**config.mk**
```make
export PLATFORM = asap7
export DESIGN_NAME = nn_dense_layer_flat
export DESIGN_NICKNAME = d
export VERILOG_FILES = /design/src/rtl/nn_dense_layer_if.sv /design/src/rtl/nn_dense_layer.sv /design/src/flat_wrapper.sv
export SDC_FILE = /design/constraint.sdc
export NUM_CORES = 2
export LEC_CHECK = 0
export ABC_AREA = 1
export BUFFER_PORTS_ARGS = -buffer_cell BUFx4_ASAP7_75t_R
export CELL_PAD_IN_SITES_DETAIL_PLACEMENT = 0
export CELL_PAD_IN_SITES_GLOBAL_PLACEMENT = 1
export CORE_UTILIZATION = 48
export CORNER = TC
export CTS_BUF_LIST = BUFx8_ASAP7_75t_R
export DETAILED_ROUTE_END_ITERATION = 10
export GPL_TIMING_DRIVEN = 0
export PLACE_DENSITY = 0.81
export SYNTH_ARGS = -nofsm -noshare
export SYNTH_HDL_FRONTEND = slang
export SYNTH_SLANG_ARGS = --single-unit
```
**constraint.sdc**
```tcl
# times in ps, capacitances in fF
create_clock -name clk -period 1510 [get_ports clk]
set_clock_uncertainty 20 [all_clocks]
set_input_delay 75.5 -clock clk [delete_from_list [all_inputs] [get_ports clk]]
set_output_delay 75.5 -clock clk [all_outputs]
set_load 5 [all_outputs]
```
**src/rtl/nn_dense_layer_if.sv**
```systemverilog
// nn_dense_layer_if
// Bundles the job-input and result-output handshakes of nn_dense_layer.
//   in_valid / in_ready   : job handshake. x_flat and w_flat are sampled on acceptance.
//   x_flat                : activation i at bits [i*W +: W]
//   w_flat                : weight i->j at bits [(j*N_IN+i)*W +: W]
//   out_valid / out_ready : result handshake, one neuron per transfer
//   out_data              : neuron result
//   out_idx               : neuron index j
//   out_last              : high with the result of neuron N_OUT-1
// The layer connects to the slave modport. The job source / result sink uses master.
interface nn_dense_layer_if #(
  parameter int N_IN  = 4,
  parameter int N_OUT = 4,
  parameter int W     = 16
);
  localparam int IDXW = (N_OUT > 1) ? $clog2(N_OUT) : 1;

  logic                    in_valid;
  logic                    in_ready;
  logic [N_IN*W-1:0]       x_flat;
  logic [N_IN*N_OUT*W-1:0] w_flat;
  logic                    out_valid;
  logic                    out_ready;
  logic [W-1:0]            out_data;
  logic [IDXW-1:0]         out_idx;
  logic                    out_last;

  modport master (
    output in_valid, x_flat, w_flat, out_ready,
    input  in_ready, out_valid, out_data, out_idx, out_last
  );

  modport slave (
    input  in_valid, x_flat, w_flat, out_ready,
    output in_ready, out_valid, out_data, out_idx, out_last
  );
endinterface

```
**src/rtl/nn_dense_layer.sv**
```systemverilog
// nn_dense_layer
// Time-multiplexed fully-connected layer. One job carries all activations and weights.
// A single signed MAC evaluates output neurons 0..N_OUT-1 in turn.
// Each neuron takes N_IN MAC cycles. Each result is held until it is accepted downstream.
// Ports:
//   clk : rising-edge clock
//   rst : synchronous, active-high reset. It aborts any job in progress.
//   bus : nn_dense_layer_if.slave, carrying the job and result handshakes
// Parameters:
//   N_IN  : number of input activations
//   N_OUT : number of output neurons
//   W     : data width
//   FRAC  : arithmetic right shift applied to the accumulator before saturation
// Build option:
//   NN_RELU_EN : when defined, negative saturated results are clamped to zero (ReLU).
//                Otherwise the activation is linear.
module nn_dense_layer #(
  parameter int N_IN  = 4,
  parameter int N_OUT = 4,
  parameter int W     = 16,
  parameter int FRAC  = 0
) (
  input logic             clk,
  input logic             rst,
  nn_dense_layer_if.slave bus
);

  localparam int IW   = (N_IN > 1) ? $clog2(N_IN) : 1;
  localparam int JW   = (N_OUT > 1) ? $clog2(N_OUT) : 1;
  localparam int AW   = 2 * W + $clog2(N_IN);
  localparam int XW   = N_IN * W;
  localparam int WWID = N_IN * N_OUT * W;

  localparam logic signed [AW-1:0] SAT_MAX = {{(AW-W+1){1'b0}}, {(W-1){1'b1}}};
  localparam logic signed [AW-1:0] SAT_MIN = {{(AW-W+1){1'b1}}, {(W-1){1'b0}}};

  localparam logic [1:0] S_IDLE = 2'd0;
  localparam logic [1:0] S_MAC  = 2'd1;
  localparam logic [1:0] S_EMIT = 2'd2;

  logic [1:0]            state_q, state_d;
  logic [XW-1:0]         x_q, x_d;
  logic [WWID-1:0]       w_q, w_d;
  logic signed [AW-1:0]  acc_q, acc_d;
  logic [IW-1:0]         i_q, i_d;
  logic [JW-1:0]         j_q, j_d;
  logic                  out_valid_q, out_valid_d;
  logic [W-1:0]          out_data_q, out_data_d;
  logic [JW-1:0]         out_idx_q, out_idx_d;
  logic                  out_last_q, out_last_d;

  logic signed [W-1:0]   xi, wi;
  logic signed [2*W-1:0] prod;
  logic signed [AW-1:0]  sum, shifted;
  logic [W-1:0]          res;
  logic                  last_i, last_j;

  // Operand select for the current (i, j) term from the captured job.
  always_comb begin
    xi = '0;
    wi = '0;
    for (int unsigned k = 0; k < N_IN; k++) begin
      if (i_q == IW'(k)) xi = x_q[k*W +: W];
    end
    for (int unsigned jj = 0; jj < N_OUT; jj++) begin
      for (int unsigned k = 0; k < N_IN; k++) begin
        if (j_q == JW'(jj) && i_q == IW'(k)) wi = w_q[(jj*N_IN+k)*W +: W];
      end
    end
  end

  // The final result includes the term added on this cycle.
  // The shift is arithmetic (floor), and saturation is applied afterwards.
  always_comb begin
    prod    = xi * wi;
    sum     = acc_q + AW'(prod);
    shifted = sum >>> FRAC;
    if (shifted > SAT_MAX)      res = SAT_MAX[W-1:0];
    else if (shifted < SAT_MIN) res = SAT_MIN[W-1:0];
    else                        res = shifted[W-1:0];
`ifdef NN_RELU_EN
    if (res[W-1]) res = '0;
`endif
  end

  assign last_i = (i_q == IW'(N_IN - 1));
  assign last_j = (j_q == JW'(N_OUT - 1));

  always_comb begin
    state_d     = state_q;
    x_d         = x_q;
    w_d         = w_q;
    acc_d       = acc_q;
    i_d         = i_q;
    j_d         = j_q;
    out_valid_d = out_valid_q;
    out_data_d  = out_data_q;
    out_idx_d   = out_idx_q;
    out_last_d  = out_last_q;
    case (state_q)
      S_IDLE: begin
        if (bus.in_valid) begin
          x_d     = bus.x_flat;
          w_d     = bus.w_flat;
          acc_d   = '0;
          i_d     = '0;
          j_d     = '0;
          state_d = S_MAC;
        end
      end
      S_MAC: begin
        acc_d = sum;
        i_d   = i_q + 1'b1;
        if (last_i) begin
          i_d         = '0;
          out_data_d  = res;
          out_idx_d   = j_q;
          out_last_d  = last_j;
          out_valid_d = 1'b1;
          state_d     = S_EMIT;
        end
      end
      S_EMIT: begin
        if (bus.out_ready) begin
          out_valid_d = 1'b0;
          if (!last_j) begin
            j_d     = j_q + 1'b1;
            i_d     = '0;
            acc_d   = '0;
            state_d = S_MAC;
          end else begin
            state_d = S_IDLE;
          end
        end
      end
      default: state_d = S_IDLE;
    endcase
  end

  always_ff @(posedge clk) begin
    if (rst) begin
      state_q     <= S_IDLE;
      x_q         <= '0;
      w_q         <= '0;
      acc_q       <= '0;
      i_q         <= '0;
      j_q         <= '0;
      out_valid_q <= 1'b0;
      out_data_q  <= '0;
      out_idx_q   <= '0;
      out_last_q  <= 1'b0;
    end else begin
      state_q     <= state_d;
      x_q         <= x_d;
      w_q         <= w_d;
      acc_q       <= acc_d;
      i_q         <= i_d;
      j_q         <= j_d;
      out_valid_q <= out_valid_d;
      out_data_q  <= out_data_d;
      out_idx_q   <= out_idx_d;
      out_last_q  <= out_last_d;
    end
  end

  assign bus.in_ready  = (state_q == S_IDLE);
  assign bus.out_valid = out_valid_q;
  assign bus.out_data  = out_data_q;
  assign bus.out_idx   = out_idx_q;
  assign bus.out_last  = out_last_q;

endmodule
```
**src/flat_wrapper.sv**
```systemverilog
// flat-port wrapper written by rule: the top's interface ports become plain ports
module nn_dense_layer_flat 
#(
  parameter int N_IN  = 4,
  parameter int N_OUT = 4,
  parameter int W     = 16,
  parameter int FRAC  = 0
)
  (clk, rst, bus_in_valid, bus_x_flat, bus_w_flat, bus_out_ready, bus_in_ready, bus_out_valid, bus_out_data, bus_out_idx, bus_out_last);
  nn_dense_layer_if #(.N_IN(N_IN), .N_OUT(N_OUT), .W(W)) bus_i ();
  input logic clk;
  input logic rst;
  input wire logic [$bits(bus_i.in_valid)-1:0] bus_in_valid;
  input wire logic [$bits(bus_i.x_flat)-1:0] bus_x_flat;
  input wire logic [$bits(bus_i.w_flat)-1:0] bus_w_flat;
  input wire logic [$bits(bus_i.out_ready)-1:0] bus_out_ready;
  output wire logic [$bits(bus_i.in_ready)-1:0] bus_in_ready;
  output wire logic [$bits(bus_i.out_valid)-1:0] bus_out_valid;
  output wire logic [$bits(bus_i.out_data)-1:0] bus_out_data;
  output wire logic [$bits(bus_i.out_idx)-1:0] bus_out_idx;
  output wire logic [$bits(bus_i.out_last)-1:0] bus_out_last;
  assign bus_i.in_valid = bus_in_valid;
  assign bus_i.x_flat = bus_x_flat;
  assign bus_i.w_flat = bus_w_flat;
  assign bus_i.out_ready = bus_out_ready;
  assign bus_in_ready = bus_i.in_ready;
  assign bus_out_valid = bus_i.out_valid;
  assign bus_out_data = bus_i.out_data;
  assign bus_out_idx = bus_i.out_idx;
  assign bus_out_last = bus_i.out_last;
  nn_dense_layer #(.N_IN(N_IN), .N_OUT(N_OUT), .W(W), .FRAC(FRAC)) u_core (.clk(clk), .rst(rst), .bus(bus_i));
endmodule
```
==> results.ini <==
[clock_tree]
cts.sink_count = 380
clk-insertion-delay-late_ps = 94
cts_buffers = 48
clock_path_buffers = 3
htreeDepth = 2
ctsResizeCount = 0
cts_tree = done
path_clk_slew_ps = 17
cts_root_buf = BUFx8

[power_and_ir_drop]
p_switching_mw = 0.648
seqPwrFrac_pct = 23.7
clock_power_share_pct = 16.0
p_per_area_nw_per_um2 = 3070
p_comb_share_pct = 60.3
netSwitchingFraction_pct = 42.8
power.internal_mw = 0.864
leakagePower_nw = 446
max-vdd-ir-drop_mv = 1.49

[route]
drc_errors = 0
routed_wl_mm = 12.5
routed_via_density = 7.49
dr.pass1.iters = 4
drt_iter0_drc = 985
wl_per_cell_microns = 2.79
final_antenna_net_count = 0
via_count = 33500

[global_routing]
grt-ovfl-total = 0
grt_pass1_vias = 30600
grt_max_degree = 15
grt_pass1_wl_mm = 18.3
track_usage_pct = 14.4

[synthesis]
syn_avg_cell_area_sq_um = 0.116
synthCells = 3753
syn-num-nets = 4360
syn_area_sq_um = 437
synth_top_area_share_pct = 25.4
async_flop_share_pct = 0
synthFlopType = DFFHQNx1
synth_area_leaders = DFFHQNx1, FAx1, INVx1
ys_ff_latch = 380
yosysUniqueCellTypes = 44
synth_top_cell_by_area = DFFHQNx1
ys_warn_count = 1
ys_seq_area_share_pct = 25.4

[floorplan]
ios = 345
coreArea_sq_um = 903
die_w_microns = 32.2
die_y_microns = 32.2
die_area_sq_um = 1030
floorplan.initialDensity_pct = 48.4
core.rowCount = 111

[worst_setup_path]
crit_slowest_cell = FAx1
rrSetupSlack_ps = 55
cp-start-kind = flip-flop
worstSetupEndpoint = u_core.bus.out_data[7]$_SDFFE_PP0P_
worstPathMaxFanout = 10
cp-startpoint = u_core.i_q[1]$_SDFFE_PP0P_
crit_required_ps = 1566
slowest_delay_ps = 69
setup.worst_path.end_class = flip-flop
r2r.worst_path.cells = 43
timing.rr.end = u_core.bus.out_data[7]$_SDFFE_PP0P_
critPathKind = reg2reg
crit_arrival_ps = 1512
path_common_cell = OA21x2
r2r_start = u_core.i_q[1]$_SDFFE_PP0P_

[layout]
drive_gt1_share_pct = 33.7
multi_input_area_sq_um = 271
area_delta_synth_final_pct = 12.8
seqCellArea_sq_um = 111
nets = 4772
num_antenna_cells = 0
fill_cells = 5271
finish.instance_area_sq_um = 493

[sta]
setup-violations-final = 0
fin_crit_ps = 1455
max_freq_ghz = 0.687
post-route-period-util_pct = 96.4
slew_headroom_pct = 36.5
rsz0062_at_grt = false
timing.final.hold_violations = 0
tightestPinTransition_ps = 203
tns_ps = 0
drv_slew = 0

[min_path]
hold_class = in2reg

[flow_run]
max_cap_viol_count = 0

[place]
port_buffers = 343
dp_hpwl_mm = 10.4
dpl_cell_area_sq_um = 480
globalplace.congestion = 0.648

[outcome]
status = finished, final reports clean

worst min-delay path by stage:
stage / start / endpoint / slack [ps] / cells past startpoint
floorplan: u_core.bus.out_valid$_SDFFE_PP0P_ / u_core.bus.out_valid$_SDFFE_PP0P_ / 44 / 2
global placement: u_core.bus.out_data[6]$_SDFFE_PP0P_ / u_core.bus.out_data[6]$_SDFFE_PP0P_ / 46 / 2
detailed placement: u_core.bus.out_data[6]$_SDFFE_PP0P_ / u_core.bus.out_data[6]$_SDFFE_PP0P_ / 46 / 2
CTS: bus_w_flat[242] / u_core.w_q[242]$_SDFFE_PP0P_ / 0.08 / 3
global route: bus_w_flat[78] / u_core.w_q[78]$_SDFFE_PP0P_ / 1 / 3
finish: bus_w_flat[58] / u_core.w_q[58]$_SDFFE_PP0P_ / 8 / 3
critical path: cells and delay by family (launching register included):
family / cells / cell delay (ps)
adders and majority gates: 6 / 320
xor gates and xnor gates: 2 / 84
DFF: 1 / 56
AOI/OAI and AO/OA: 14 / 349
and+or+nand+nor: 9 / 206
buffers and inverters: 12 / 376
cells by family after synthesis:
kind of cell,Yosys count,share of synthesized area [%]
flip-flops,380,25.4
buffers and inverters,1057,12.5
XOR/XNOR,149,5.48
AO/OA/AOI/OAI,760,19.1
AND/OR/NAND/NOR,1118,24.2
adder cells (fa/ha/maj),289,13.4
power by group through the flow:
stage | registers, mW | clock network, mW | logic, mW
2_1_floorplan | 0.365 | 0 | 0.798
6_report | 0.359 | 0.242 | 0.912
3_3_place_gp | 0.368 | 0 | 0.904
5_1_grt | 0.360 | 0.254 | 0.957
4_1_cts | 0.359 | 0.242 | 0.911
3_5_place_dp | 0.368 | 0 | 0.910
placed cells by master (no fill, tap or decap), types with 5 or more instances in the layout:
master	n
OR4x1	218
DFFHQNx1	380
OA21x2	40
AOI21x1	68
NOR2x1	362
AO21x1	246
OA22x2	21
OR3x1	27
AND2x2	257
AND3x1	21
FAx1	283
AOI221x1	9
INVx3	5
BUFx3	7
AO32x1	49
BUFx6f	9
AND5x1	6
XNOR2x2	19
BUFx4	343
AO221x1	7
INVx2	10
NAND2x2	11
BUFx2	243
AOI22x1	18
AO22x1	14
BUFx8	55
MAJx2	6
NAND2x1	158
NAND3x1	20
XOR2x2	127
OAI21x1	54
NOR2x2	16
INVx4	5
OA211x2	231
INVx1	819
NOR3x1	13
repair_timing:
item,4_1_cts,5_1_grt
hold endpoints to repair,19,0
hold buffers,14,0
endpoints found under the setup margin,0,15
setup buffers,0,5
area by class of cell:
cell class                 count  share of cell area [%]
tap                          278                    1.65
clock buffer                  55                    1.95
clock inverter                26                   0.382
buffer                       241                    3.71
inverter                     816                    7.33
sequential                   380                    22.5
timing repair buffer         362                    7.40
multi-input combinational   2316                    55.1
per-stage QoR:
step	hold slack (ps)	setup WS [ps]	total power [mW]	utilization, %	std cells
3_5_place_dp	46.4	-3.16	1.28	53.1	4374
6_report	7.52	54.5	1.51	54.6	4474
3_3_place_gp	46.3	1.38	1.27	53.1	4374
2_1_floorplan	44.3	188	1.16	-	3753
4_1_cts	0.0826	0.759	1.51	54.5	4469
5_1_grt	1.10	3.74	1.57	54.6	4474
sequential cells by signal, indices dropped and copies added, names as in the netlist:
name	count
u_core.state_q	2
u_core.w_q	256
u_core.bus.out_idx	2
u_core.j_q	2
u_core.acc_q	34
u_core.x_q	64
u_core.bus.out_last	1
u_core.i_q	2
u_core.bus.out_valid	1
u_core.bus.out_data	16
per-layer routing:
layer / track usage, % / vias up / wire [microns]
M7: 0.0161 / - / 1
M1: - / 12200 / -
M4: 4.32 / 344 / 1530
M6: 0.00597 / 4 / 4
M3: 29.0 / 2323 / 5990
M5: 3.22 / 10 / 446
M2: 33.9 / 18600 / 4500
cells in the mapped netlist, types with 6 or more instances:
master / number
OA22x2: 21
OR3x1: 27
AO32x1: 49
AOI21x1: 68
XNOR2x2: 19
MAJx2: 6
AND3x1: 21
NAND2x1: 158
AOI22x1: 18
AO22x1: 14
OA211x2: 231
AO221x1: 7
AOI221x1: 9
NOR2x2: 16
INVx2: 8
OAI21x1: 54
NOR3x1: 13
OA21x2: 40
FAx1: 283
NAND3x1: 20
BUFx6f: 9
NAND2x2: 11
XOR2x2: 127
DFFHQNx1: 380
OR4x1: 218
BUFx2: 229
INVx1: 801
AO21x1: 246
AND5x1: 6
NOR2x1: 362
AND2x2: 257
(Power assumes the default switching activity.)
